**src/rtl/mem_port_arbiter.sv**
```systemverilog
// mem_port_arbiter
//   Shares one main-memory port between two cache controllers. Requester 0 is
//   the instruction side and requester 1 is the data side. Arbitration is
//   round-robin. The grant is held from a write-back into the allocate read
//   that immediately follows it, so a dirty-miss refill is never interleaved
//   with the other cache's traffic. A watchdog aborts a transfer that memory
//   never completes.
//
// Ports
//   clk, rst             clock, synchronous active-high reset
//   rN_valid/rw/addr/wdata   requester N request (rw: 1 = write, 0 = read)
//   rN_rdata, rN_ready       read line and completion pulse to requester N
//   mem_valid/rw/addr/wdata  request forwarded to memory
//   mem_rdata, mem_ready     memory read line and transfer completion
//   grant                    one-hot current owner, 0 when idle
//   timeout_err              sticky watchdog flag, cleared only by rst
module mem_port_arbiter #(
    parameter int unsigned ADDR_W  = 20,
    parameter int unsigned DATA_W  = 64,
    parameter int unsigned TIMEOUT = 255
) (
    input  logic              clk,
    input  logic              rst,
    input  logic              r0_valid,
    input  logic              r0_rw,
    input  logic [ADDR_W-1:0] r0_addr,
    input  logic [DATA_W-1:0] r0_wdata,
    output logic [DATA_W-1:0] r0_rdata,
    output logic              r0_ready,
    input  logic              r1_valid,
    input  logic              r1_rw,
    input  logic [ADDR_W-1:0] r1_addr,
    input  logic [DATA_W-1:0] r1_wdata,
    output logic [DATA_W-1:0] r1_rdata,
    output logic              r1_ready,
    output logic              mem_valid,
    output logic              mem_rw,
    output logic [ADDR_W-1:0] mem_addr,
    output logic [DATA_W-1:0] mem_wdata,
    input  logic [DATA_W-1:0] mem_rdata,
    input  logic              mem_ready,
    output logic [1:0]        grant,
    output logic              timeout_err
);

    localparam int unsigned WD_W  = (TIMEOUT + 1 <= 1) ? 1 : $clog2(TIMEOUT + 1);
    // Count value seen in the last BUSY cycle that is allowed to run without
    // mem_ready; reaching it fires the watchdog at the closing edge.
    localparam int unsigned WD_LAST = (TIMEOUT == 0) ? 0 : TIMEOUT - 1;

    typedef enum logic [1:0] {
        IDLE = 2'd0,
        BUSY = 2'd1,
        LOCK = 2'd2
    } state_t;

    state_t            state_q;
    logic              owner_q;
    logic              last_q;
    logic [WD_W-1:0]   wd_cnt_q;
    logic              timeout_err_q;

    logic              own_valid;
    logic              own_rw;
    logic [ADDR_W-1:0] own_addr;
    logic [DATA_W-1:0] own_wdata;
    logic              winner;
    logic              busy;
    logic              wd_fire;

    always_comb begin
        own_valid = owner_q ? r1_valid : r0_valid;
        own_rw    = owner_q ? r1_rw    : r0_rw;
        own_addr  = owner_q ? r1_addr  : r0_addr;
        own_wdata = owner_q ? r1_wdata : r0_wdata;
        // On a tie the requester that did not complete last wins.
        if (r0_valid && r1_valid) begin
            winner = ~last_q;
        end else begin
            winner = r1_valid;
        end
        wd_fire = (TIMEOUT != 0) && (wd_cnt_q == WD_W'(WD_LAST));
    end

    always_ff @(posedge clk) begin
        if (rst) begin
            state_q       <= IDLE;
            owner_q       <= 1'b0;
            last_q        <= 1'b1;
            wd_cnt_q      <= '0;
            timeout_err_q <= 1'b0;
        end else begin
            case (state_q)
                IDLE: begin
                    if (r0_valid || r1_valid) begin
                        owner_q  <= winner;
                        wd_cnt_q <= '0;
                        state_q  <= BUSY;
                    end
                end
                BUSY: begin
                    if (mem_ready) begin
                        last_q  <= owner_q;
                        state_q <= own_rw ? LOCK : IDLE;
                    end else if (!own_valid) begin
                        state_q <= IDLE;
                    end else if (wd_fire) begin
                        timeout_err_q <= 1'b1;
                        state_q       <= IDLE;
                    end else if (wd_cnt_q != '1) begin
                        wd_cnt_q <= wd_cnt_q + 1'b1;
                    end
                end
                LOCK: begin
                    // Only an allocate read from the same owner keeps the port.
                    if (own_valid && !own_rw) begin
                        wd_cnt_q <= '0;
                        state_q  <= BUSY;
                    end else begin
                        state_q <= IDLE;
                    end
                end
                default: state_q <= IDLE;
            endcase
        end
    end

    always_comb begin
        busy      = (state_q == BUSY);
        mem_valid = busy && own_valid;
        mem_rw    = busy && own_rw;
        mem_addr  = busy ? own_addr  : '0;
        mem_wdata = busy ? own_wdata : '0;
        // Readies are suppressed while rst is high so a reset cannot complete a transfer.
        r0_ready  = busy && !rst && !owner_q && mem_ready;
        r1_ready  = busy && !rst &&  owner_q && mem_ready;
        r0_rdata  = mem_rdata;
        r1_rdata  = mem_rdata;
        if (state_q == IDLE) begin
            grant = 2'b00;
        end else begin
            grant = owner_q ? 2'b10 : 2'b01;
        end
        timeout_err = timeout_err_q;
    end

endmodule
```
**config.mk**
```make
export PLATFORM = asap7
export DESIGN_NAME = mem_port_arbiter
export DESIGN_NICKNAME = d
export VERILOG_FILES = /design/src/rtl/mem_port_arbiter.sv
export SDC_FILE = /design/constraint.sdc
export NUM_CORES = 1
export LEC_CHECK = 0
export ABC_AREA = 1
export BUFFER_PORTS_ARGS = -buffer_cell BUFx2_ASAP7_75t_R
export CORE_MARGIN = 3
export CORE_UTILIZATION = 31
export CORNER = TC
export DETAILED_ROUTE_END_ITERATION = 12
export PLACE_DENSITY = 0.8
export SYNTH_ARGS = -nofsm -noshare
export SYNTH_HDL_FRONTEND = slang
export SYNTH_SLANG_ARGS = --single-unit
```
**constraint.sdc**
```tcl
# times in ps, capacitances in fF
create_clock -name clk -period 244 [get_ports clk]
set_input_delay 48.8 -clock clk [delete_from_list [all_inputs] [get_ports clk]]
set_output_delay 48.8 -clock clk [all_outputs]
set_load 3 [all_outputs]
```
== Yosys cells after proc, flatten, opt, wreduce, memory -nomap -nowiden ==
Index checks and enable logic that the tools add are counted.
Operators by class
  add/sub/neg operators: 1
  equal/unequal tests: 11
  mux-type cells: 23
  bitwise logic cells: 2
  reduce and logical (&&, ||, !) cells: 20
Operators by type and width (count)
  two-way mux 64 bit: 2
  two-way mux 8 bit: 6
  two-way mux 20 bit: 2
  one-hot mux 8 bit (3 select lines): 1
  two-way mux 2 bit: 7
  != test 2 bit (second input constant): 5
  logical AND 1 bit: 9
  adder 8 x 1 -> 8 bit (second input constant): 1
  == test 8 bit (second input constant): 1
  != test 8 bit (second input constant): 1
  AND reduction 7 bit: 1
  one-hot mux 2 bit (3 select lines): 1
  AND reduction 2 bit: 3
  two-way mux 1 bit: 4
  != test 4 x 3 -> 1 bit (second input constant): 1
  AND reduction 4 bit: 1
  logical NOT 1 bit: 3
  nonzero test 3 bit: 1
  == test 2 x 1 -> 1 bit (second input constant): 1
  == test 2 bit (second input constant): 1
  logical NOT 2 bit: 1
  != test 2 x 1 -> 1 bit (second input constant): 1
  NOT 1 bit: 2
  logical OR 1 bit: 1
Word-level totals
  register bits: 13
  input bits: 239
  output and inout port bits: 219
  word-level logic and storage cells: 62

== Longest topological paths before layout ==
Gate-level depths: netlist (run 1).
  depth after elaboration: 6
  gate-level depth with buffers: 9
  gate-level depth less buffers: 8

== Least setup slack after synthesis (run 1) ==
No wires, ideal clock.
  path type: reg2out
  start point: register state_q[1]
  end point: output port mem_wdata[43]
  arrival time: 227.8 ps
  path slack: -32.6 ps
  stages on the path, launching flop included: 7
  path buffers: 2
  path through: DFFHQNx1 -> INVx1 -> NOR2x2 -> BUFx2 -> BUFx2 -> OA21x2 -> OA21x2
Between the ends
  word-level cells in the longest chain between the ends: 2
RTL lines
  from (decl): RTL line 57  | state_t state_q;
  from (signal assigned): RTL line 104  | state_q <= own_rw ? LOCK : IDLE;
  == test 2 x 1 -> 1 bit: RTL line 129  | busy = (state_q == BUSY);
  two-way mux 64 bit: RTL line 133  | mem_wdata = busy ? own_wdata : '0;
  to (decl): RTL line 39  | output logic [DATA_W-1:0] mem_wdata,
Every way passes these cells.

== Worst setup path in the final report (run 1) ==
  start point: register state_q[1]
  end point: output port mem_wdata[4]
Same word-level chain as after synthesis.

==> metrics.yaml, run 1 <==
slowest_stage: "DFFHQNx1_ASAP7_75t_R"
r2r-end: "wd_cnt_q[6]"
final_hold_violation_count: 0
fp.coreArea_um2: 133
synthesis.yosys.warnings: 1
fin_worst_skew_ps: 1.95
ys_types: 22
grt_util_m3: 0.123
die_area_um2: 315
slowest_delay_ps: 59
antenna-diode-count: 0
worst_slew_pin_slew_ps: 62.1
tritoncts: "done"
rsz0062_at_grt: "yes"
final_common_cell: "BUFx2_ASAP7_75t_R"
r2r_cells: 11
post-route-util: 0.525
mostFrequentLayoutCells: "BUFx2_ASAP7_75t_R, OA21x2_ASAP7_75t_R, BUFx6f_ASAP7_75t_R"
setup.worst_path.end_class: "output pin"
antenna_left: 0
cap_viol_max_count: 0
syn_area_um2: 42.8
cp_top_family: "buffers and inverters"
dr.pass1.iters: 4
drive_above_1_share: 0.857
postCtsHoldBufs: 0
power-per-cell-area_mw_per_mm2: 8680
postRouteWirelength_mm: 2.21
rows: 42
final_nets: 863
max-clock-path-buffers: 2
layout_area_overhead_pct: 63.1
startpoint_of_the_most_critical_register_to_register_path: "owner_q"
grt_usage: 0.0774
initial_core_util: 0.322
synthCells: 445
postSynthRegisterBits: 13
dr_total_vias: 4721
drv_slew: 0
grt.m2_usage: 0.123
worst_endpoint_data_arrival_time_ps: 255
synth_area_per_cell_um2: 0.0961
multiInputGateArea_um2: 27.1
floorplan.io_pins: 458
m3WireLength_um: 811
synth_sequential_area_ratio: 0.0886
grt_util_m4: 0.0704
fill_cells: 633
startpoint_of_the_worst_hold_path: "rst"
globalRoute.busiestLayer: "M2"
routed_via_density: 6.68
numPortBuffers: 265
outcome: "finished, violations left"
cts_max_level: 1
m4_length_um: 433
grt_first_pass_wirelength_mm: 2.98
whs_endpoint: "owner_q"
violated_checks: "setup timing"
tritoncts_num_sinks: 13
path_cells: "INVx2 > NOR2x2 > BUFx12f > BUFx12f > OA21x2 > OA21x2 > BUFx6f"
place.detailed.hpwl_mm: 1.78
gr-total-overflow: 0
wl_per_cell_um: 3.12
highest_clock_rate_ghz: 3.29
timing.reg2reg.setup_slack_ps: -30
dr.first_iter.drc_count: 96
fin_crit_sh: 1.25
routabilityCongestion: 0.556
finalInstanceArea_um2: 69.8
post_layout_nonfiller_instances: 707
die_w_um: 17.7
clockRootBuffer: "BUFx4_ASAP7_75t_R"
hold_path_depth: 3
clkLatencyLatePin_ps: 49
first_global_vias: 4487
worstSetupPathType: "reg2out"
placed_cells: 671
grt_start_max_net_pins: 48
leakage_nw: 88.1
regArea_um2: 3.81
m2_length_um: 586
drc: 0
worst_ep_required_time_ps: 195
cp.buffers_inverters: 4
clkSlewWorstSetupHoldPaths_ps: 18
placedInstanceArea_um2: 57.0
worstHoldPathType: "in2reg"
timing.final.ws_setup_ps: -60.2
postSynthNetCount: 684
slew-limit-headroom: 0.806
final.min_clock_period_ps: 304
cts_inserted_buffers: 3
setup_viol: 99
critical_path.max_fanout: 8
die_height_um: 17.7
ir_drop_mv: 2.60
kind_of_launch_point_of_the_worst_setup_path: "register"
## kinds of logic after synthesis
group / share of synthesized area
DFF: 0.0886
buffers and inverters: 0.292
AOI/OAI and AO/OA: 0.488
xor gates and xnor gates: 0.00375
and+or+nand+nor: 0.128
## worst max path at each step
stage / from / endpoint / slack (ps) / cells after the start
4_1_cts: state_q[1] / mem_wdata[11] / -59 / 7
3_5_place_dp: owner_q / mem_addr[14] / -12 / 4
5_1_grt: state_q[1] / mem_wdata[4] / -68 / 7
2_1_floorplan: wd_cnt_q[0] / wd_cnt_q[0] / -20 / 7
3_3_place_gp: owner_q / mem_addr[14] / -12 / 4
6_report: state_q[1] / mem_wdata[4] / -60 / 7
## stage by stage
step	total power, mW	hold slack, ps	setup TNS, ps	setup WS, ps
after floorplan	0.366	51.1	-583	-20.0
final	0.605	33.5	-5079	-60.2
after detailed placement	0.432	53.0	-825	-12.3
after global routing	0.626	35.3	-5894	-68.5
after CTS	0.577	34.4	-4902	-58.8
after global placement	0.431	52.0	-798	-12.3
## state kept, by name (all words and copies together) (netlist names)
signal and count:
timeout_err 1, state_q 2, wd_cnt_q 8, owner_q 1, last_q 1
## routing by layer
layer | vias up | part of all wire
M1 | 1727 | -
M2 | 2213 | 0.27
M3 | 434 | 0.37
M4 | 257 | 0.20
M5 | 90 | 0.15
M6 | 0 | 0.019
M7 | - | 0
## worst reg2reg max path, stage by stage (launching register included)
cell                  delay, ps
DFFHQNx2_ASAP7_75t_R         67
BUFx6f_ASAP7_75t_R           30
INVx8_ASAP7_75t_R            15
BUFx6f_ASAP7_75t_R           19
NOR2x2_ASAP7_75t_R            8
BUFx3_ASAP7_75t_R            18
OAI21x1_ASAP7_75t_R          12
OAI21x1_ASAP7_75t_R          17
NAND2x2_ASAP7_75t_R          19
NOR2x2_ASAP7_75t_R           28
NAND2x1_ASAP7_75t_R          23
AOI21x1_ASAP7_75t_R          13
## Yosys cell counts
master / number / share of area
AND2x2_ASAP7_75t_R: 5 / 0.010
DFFHQNx1_ASAP7_75t_R: 13 / 0.089
INVx1_ASAP7_75t_R: 15 / 0.015
AO21x1_ASAP7_75t_R: 3 / 0.0061
NOR2x2_ASAP7_75t_R: 4 / 0.014
AND3x1_ASAP7_75t_R: 6 / 0.012
NAND3x1_ASAP7_75t_R: 3 / 0.011
NOR2x1_ASAP7_75t_R: 18 / 0.037
BUFx2_ASAP7_75t_R: 156 / 0.27
BUFx12f_ASAP7_75t_R: 1 / 0.0061
NAND2x2_ASAP7_75t_R: 1 / 0.0034
AND2x4_ASAP7_75t_R: 1 / 0.0034
OA211x2_ASAP7_75t_R: 1 / 0.0027
OA21x2_ASAP7_75t_R: 172 / 0.41
OR2x2_ASAP7_75t_R: 1 / 0.0020
OR3x1_ASAP7_75t_R: 1 / 0.0020
INVx2_ASAP7_75t_R: 1 / 0.0014
NAND2x1_ASAP7_75t_R: 16 / 0.033
AOI21x1_ASAP7_75t_R: 14 / 0.038
XOR2x2_ASAP7_75t_R: 1 / 0.0038
OAI21x1_ASAP7_75t_R: 11 / 0.030
INVx8_ASAP7_75t_R: 1 / 0.0034
## power breakdown
group / internal (mW) / leakage, nW / switching, mW
logic: 0.297 / 84.8 / 0.192
clock network: 0.0261 / 0.426 / 0.0210
registers: 0.0666 / 2.92 / 0.00267
## final cells by class
| type | count | share of cell area |
|---|---|---|
| Inverter | 17 | 0.0142 |
| Multi-Input combinational cell | 258 | 0.389 |
| Timing Repair Buffer | 331 | 0.502 |
| Clock buffer | 4 | 0.00543 |
| Tap cell | 84 | 0.0351 |
| Sequential cell | 13 | 0.0545 |
## repair_timing
| action | CTS | global route |
|---|---|---|
| setup buffers | 11 | 10 |
| hold endpoints to repair | 0 | 0 |
| gates resized for setup | 186 | 43 |
| gates cloned | 9 | 3 |
| pin swaps | 6 | 17 |
| setup endpoints to repair | 98 | 99 |
Power figures use the tool's default switching activity.
==> run 2, diff against run 1 <==
--- a/config.mk
+++ b/config.mk
@@ -6,6 +6,7 @@
 export NUM_CORES = 1
 export LEC_CHECK = 0
 export ABC_AREA = 1
+export ABC_CLOCK_PERIOD_IN_PS = 244
 export BUFFER_PORTS_ARGS = -buffer_cell BUFx2_ASAP7_75t_R
 export CORE_MARGIN = 3
 export CORE_UTILIZATION = 31
==> constraint.sdc (replaced) <==
# times in ps, capacitances in fF
create_clock -name clk -period 244 [get_ports clk]
set_input_delay 24.4 -clock clk [delete_from_list [all_inputs] [get_ports clk]]
set_output_delay 24.4 -clock clk [all_outputs]
set_load 3 [all_outputs]
==> metrics.yaml, run 2 (synthesized netlist as in run 1, its figures left out) <==
clkSlewWorstSetupHoldPaths_ps: 18  # about the same
regArea_um2: 3.81  # unchanged
final_common_cell: "BUFx2_ASAP7_75t_R"
regMostFlops: "wd_cnt_q"
die_height_um: 17.7  # unchanged
clockRootBuffer: "BUFx4_ASAP7_75t_R"
cts_max_level: 1  # unchanged
multiInputGateArea_um2: 27.0  # -0.48%
placement.setup.worst_slack_ps: -9.28  # +3.01 ps
clkLatencyLatePin_ps: 49  # about the same
first_global_vias: 4547  # +1.3%
grt_start_max_net_pins: 37  # -23%
worstHoldPathType: "in2reg"
wl_per_cell_um: 3.16  # +1.4%
layout_area_overhead_pct: 60.5
fp.coreArea_um2: 133  # unchanged
fin_worst_skew_ps: 2.32  # +0.369 ps
slew-limit-headroom: 0.814  # +0.00791
rows: 42  # unchanged
worst_ep_required_time_ps: 220  # +24 ps
numPortBuffers: 265  # unchanged
dr.pass1.iters: 3  # -1
dr_total_vias: 4702  # -0.40%
timing.final.ws_setup_ps: -40.4  # +19.8 ps
setup.worst_path.end_class: "output pin"
max_reg_flops: 8  # unchanged
rsz0062_at_grt: "yes"
ir_drop_mv: 3.01  # +16%
grt_first_pass_wirelength_mm: 2.99  # +0.27%
post_layout_nonfiller_instances: 697  # -1.4%
cap_viol_max_count: 0  # unchanged
antenna-diode-count: 0  # unchanged
postRouteWirelength_mm: 2.21  # about the same
final_hold_violation_count: 0  # unchanged
m3WireLength_um: 768  # -5.3%
m2_length_um: 610  # +4.1%
placed_cells: 661  # -1.5%
place.detailed.hpwl_mm: 1.77  # -1.0%
gr-total-overflow: 0  # unchanged
final.min_clock_period_ps: 284  # -19.8 ps
initial_core_util: 0.322  # unchanged
outcome: "finished, violations left"
floorplan.io_pins: 458  # unchanged
worstSetupPathType: "reg2out"
fin_crit_sh: 1.17  # -0.0810
final_nets: 853  # -1.2%
startpoint_of_the_most_critical_register_to_register_path: "owner_q"
die_w_um: 17.7  # unchanged
worst_endpoint_data_arrival_time_ps: 260  # +5 ps
routabilityCongestion: 0.541  # -2.8%
routed_via_density: 6.75  # +1.0%
dr.first_iter.drc_count: 64  # -33%
m4_length_um: 423  # -2.3%
drv_slew: 0  # unchanged
highest_clock_rate_ghz: 3.52  # +6.9%
max-clock-path-buffers: 2  # unchanged
reg_top3: "wd_cnt_q (8), state_q (2)"
holdWs_ps: 9.33  # -24.2 ps
violated_checks: "setup timing"
post-route-util: 0.516  # -0.00867
antenna_left: 0  # unchanged
die_area_um2: 315  # unchanged
power-per-cell-area_mw_per_mm2: 8670  # -0.12%
drc: 0  # unchanged
worst_slew_pin_slew_ps: 59.6  # -2.53 ps
drive_above_1_share: 0.853  # -0.00396
setup_viol: 98  # -1.0%
mostFrequentLayoutCells: "BUFx2_ASAP7_75t_R, OA21x2_ASAP7_75t_R, BUFx6f_ASAP7_75t_R"
grt_usage: 0.0778  # +0.000431
startpoint_of_the_worst_hold_path: "mem_ready"
totalPowerFinal_mw: 0.595  # -1.8%
fill_cells: 637  # +0.63%
leakage_nw: 86.5  # -1.8%
worst_setup_path_startpoint: "owner_q"
tritoncts_num_sinks: 13  # unchanged
tritoncts: "done"
cts_inserted_buffers: 3  # unchanged
kind_of_launch_point_of_the_worst_setup_path: "register"
critical_path.max_fanout: 36  # +28
run 2: changes by cell type in the layout (fill, tap and decap cells not counted), moves of 2 or more:
cell	before	now
BUFx4f_ASAP7_75t_R	0	2
BUFx3_ASAP7_75t_R	47	27
BUFx6f_ASAP7_75t_R	89	102
BUFx2_ASAP7_75t_R	178	176
BUFx12f_ASAP7_75t_R	15	13
run 2: where the power goes:
group | total (mW) | internal [mW] | leakage [nW] | switching [mW]
Clock | 0.0478 | 0.0262 | 0.426 | 0.0217
Sequential | 0.0690 | 0.0666 | 2.92 | 0.00247
Combinational | 0.478 | 0.289 | 83.2 | 0.189
run 2: layout make-up:
class / count / area share
tap: 84 / 0.0357
inverter: 17 / 0.0134
clock buffer: 4 / 0.00552
sequential: 13 / 0.0555
timing repair buffer: 321 / 0.496
multi-input combinational: 258 / 0.394
run 2: what timing repair did:
action,4_1_cts,5_1_grt
setup endpoints to repair,98,99
hold buffers,0,0
setup buffers,13,11
gates cloned,7,3
pin swaps,4,7
resized for setup,229,13
run 2: worst max-delay path, cell delays in order (launching register included):
cell                  delay (ps)
DFFHQNx2_ASAP7_75t_R          63
BUFx6f_ASAP7_75t_R            26
INVx8_ASAP7_75t_R             10
BUFx16f_ASAP7_75t_R           20
OA21x2_ASAP7_75t_R            31
OA21x2_ASAP7_75t_R            22
BUFx6f_ASAP7_75t_R            17
run 2: metal layers:
layer	global-route usage	vias to the layer above
M2	0.123	2247
M6	0.0146	2
M1	-	1708
M5	0.0712	89
M4	0.0724	273
M3	0.119	383
M7	0	-
run 2: per-stage QoR:
| step | setup TNS [ps] | area (um2) |
|---|---|---|
| floorplan | -359 | 42.8 |
| global placement | -45.5 | 55.5 |
| detailed placement | -69.4 | 55.5 |
| CTS | -2717 | 66.8 |
| global route | -3767 | 68.6 |
| finish | -3043 | 68.6 |
run 2: final timing paths:
| path | endpoint | slack, ps | depth (start not counted) |
|---|---|---|---|
| max reg2reg | wd_cnt_q[4] | -32 | 11 |
| max | mem_wdata[62] | -40 | 6 |
| min reg2reg | last_q | 53 | 1 |
| min | timeout_err | 9 | 3 |
==> run 3, diff against run 2 <==
--- a/config.mk
+++ b/config.mk
@@ -8,11 +8,12 @@
 export ABC_AREA = 1
 export ABC_CLOCK_PERIOD_IN_PS = 244
 export BUFFER_PORTS_ARGS = -buffer_cell BUFx2_ASAP7_75t_R
-export CORE_MARGIN = 3
-export CORE_UTILIZATION = 31
+export CORE_AREA = 1.2 1.2 14.6 14.8
 export CORNER = TC
+export CTS_CLUSTER_SIZE = 25
 export DETAILED_ROUTE_END_ITERATION = 12
-export PLACE_DENSITY = 0.8
+export DIE_AREA = 0 0 15.8 16
+export PLACE_DENSITY = 0.65
 export SYNTH_ARGS = -nofsm -noshare
 export SYNTH_HDL_FRONTEND = slang
 export SYNTH_SLANG_ARGS = --single-unit
==> metrics.yaml, run 3 (synthesized netlist as in run 1, its figures left out) <==
outcome: "finished, violations left"
violated_checks: "setup timing"
routed_via_density: 6.38  # -5.4%
worst_endpoint_data_arrival_time_ps: 254  # -6 ps
initial_core_util: 0.242  # -0.0795
critical_path.max_fanout: 10  # -72%
tritoncts: "done"
clockRootBuffer: "BUFx4_ASAP7_75t_R"
tritoncts_num_sinks: 13  # unchanged
worst_slew_pin_slew_ps: 48.8  # -10.7 ps
dr_total_vias: 4506  # -4.2%
m4_length_um: 244  # -42%
antenna_left: 0  # unchanged
slowest_delay_ps: 59  # -5 ps
first_global_vias: 4332  # -4.7%
postRouteWirelength_mm: 1.73  # -22%
setup.worst_path.end_class: "output pin"
gr-total-overflow: 0  # unchanged
max_reg_flops: 8  # unchanged
die_w_um: 15.8  # -11%
path_cells: "INVx2 > NOR2x2 > BUFx6f > BUFx12f > OA21x2 > OA21x2 > BUFx6f"
worst_ep_required_time_ps: 220  # about the same
worstHoldPathType: "in2reg"
slowest_stage: "DFFHQNx1_ASAP7_75t_R"
mostFrequentLayoutCells: "BUFx2_ASAP7_75t_R, OA21x2_ASAP7_75t_R, BUFx6f_ASAP7_75t_R"
cap_viol_max_count: 0  # unchanged
final_hold_violation_count: 0  # unchanged
cts_inserted_buffers: 3  # unchanged
clkLatencyLatePin_ps: 49  # about the same
routabilityCongestion: 0.541  # about the same
placement.setup.worst_slack_ps: -18.6  # -9.33 ps
timing.final.ws_setup_ps: -34.1  # +6.33 ps
grt_start_max_net_pins: 46  # +24%
final_nets: 848  # -0.59%
leakage_nw: 82.1  # -5.2%
antenna-diode-count: 0  # unchanged
drv_slew: 0  # unchanged
drive_above_1_share: 0.850  # -0.00285
m3WireLength_um: 685  # -11%
fp.coreArea_um2: 176  # +33%
slew-limit-headroom: 0.847  # +0.0336
kind_of_launch_point_of_the_worst_setup_path: "register"
regMostFlops: "wd_cnt_q"
setup_viol: 97  # -1.0%
finalInstanceArea_um2: 67.2  # -2.0%
fin_worst_skew_ps: 1.82  # -0.502 ps
fin_crit_sh: 1.14  # -0.0259
placedInstanceArea_um2: 56.1  # +1.1%
dr.first_iter.drc_count: 34  # -47%
max-clock-path-buffers: 2  # unchanged
rows: 49  # +17%
die_area_um2: 253  # -20%
layout_area_overhead_pct: 57.2
dr.pass1.iters: 2  # -1
drc: 0  # unchanged
wl_per_cell_um: 2.45  # -23%
die_height_um: 16  # -9.8%
fill_cells: 849  # +33%
totalPowerFinal_mw: 0.576  # -3.1%
numPortBuffers: 265  # unchanged
highest_clock_rate_ghz: 3.60  # +2.3%
fin_tns_setup_ps: -2833  # +210 ps
floorplan.io_pins: 458  # unchanged
cts_max_level: 1  # unchanged
reg_top3: "wd_cnt_q (8), state_q (2)"
m2_length_um: 539  # -12%
grt_first_pass_wirelength_mm: 2.35  # -21%
power-per-cell-area_mw_per_mm2: 8570  # -1.1%
final_common_cell: "BUFx2_ASAP7_75t_R"
place.detailed.hpwl_mm: 1.32  # -25%
clkSlewWorstSetupHoldPaths_ps: 18  # about the same
final.min_clock_period_ps: 278  # -6.33 ps
grt_usage: 0.0720  # -0.00578
ir_drop_mv: 2.64  # -12%
rsz0062_at_grt: "yes"
worstSetupPathType: "reg2out"
## run 3: cell count changes in the layout (fill, tap and decap cells not counted), sizes merged
cell / delta
BUF: -5
## run 3: area by class of cell
cell class | count | area (um2) | area share
inverter | 17 | 0.948 | 0.0141
sequential | 13 | 3.81 | 0.0566
clock buffer | 4 | 0.379 | 0.00564
timing repair buffer | 316 | 32.2 | 0.480
multi-input combinational | 258 | 27.0 | 0.402
tap | 98 | 2.86 | 0.0425
## run 3: what timing repair did
| item | CTS | global route |
|---|---|---|
| setup buffers | 8 | 7 |
| resized for setup | 132 | 90 |
| hold buffers | 0 | 0 |
| endpoints found under the setup margin | 98 | 98 |
| pin swaps | 1 | 1 |
| cloned | 2 | 8 |
## run 3: critical path, delay by kind of cell, from the launching register on
kind                   cells  cell delay (ps)
flip-flops                 1               59
AND/OR/NAND/NOR            1               20
AO/OA/AOI/OAI              2               45
buffers and inverters      4               77
## run 3: path summary, 6_finish.rpt
kind / slack [ps] / endpoint / cells past startpoint / from
max: -34 / mem_wdata[47] / 7 / state_q[1]
min: 10 / timeout_err / 3 / mem_ready
max reg2reg: -22 / wd_cnt_q[5] / 10 / owner_q
min reg2reg: 54 / last_q / 1 / last_q
## run 3: through the flow
step / util / instances / hold slack (ps)
after global routing: 0.381 / 706 / 10.7
after CTS: 0.355 / 691 / 9.08
after detailed placement: 0.318 / 677 / 48.9
final: 0.381 / 706 / 9.62
after floorplan: - / 445 / 36.8
after global placement: 0.318 / 677 / 48.9
## run 3: per-layer routing
metal  vias to the layer above  share of wire  global-route usage
M1                        1698              -                   -
M4                         254           0.14              0.0421
M7                           -              0                   0
M5                         114           0.12              0.0444
M3                         359           0.40               0.123
M6                           0          0.033              0.0301
M2                        2081           0.31               0.131
## run 3: power breakdown
| part | leakage [nW] | switching, mW | internal, mW |
|---|---|---|---|
| clock | 0.426 | 0.0214 | 0.0262 |
| combinational | 78.7 | 0.183 | 0.276 |
| sequential | 2.92 | 0.00217 | 0.0665 |
| total | 82.1 | 0.207 | 0.369 |
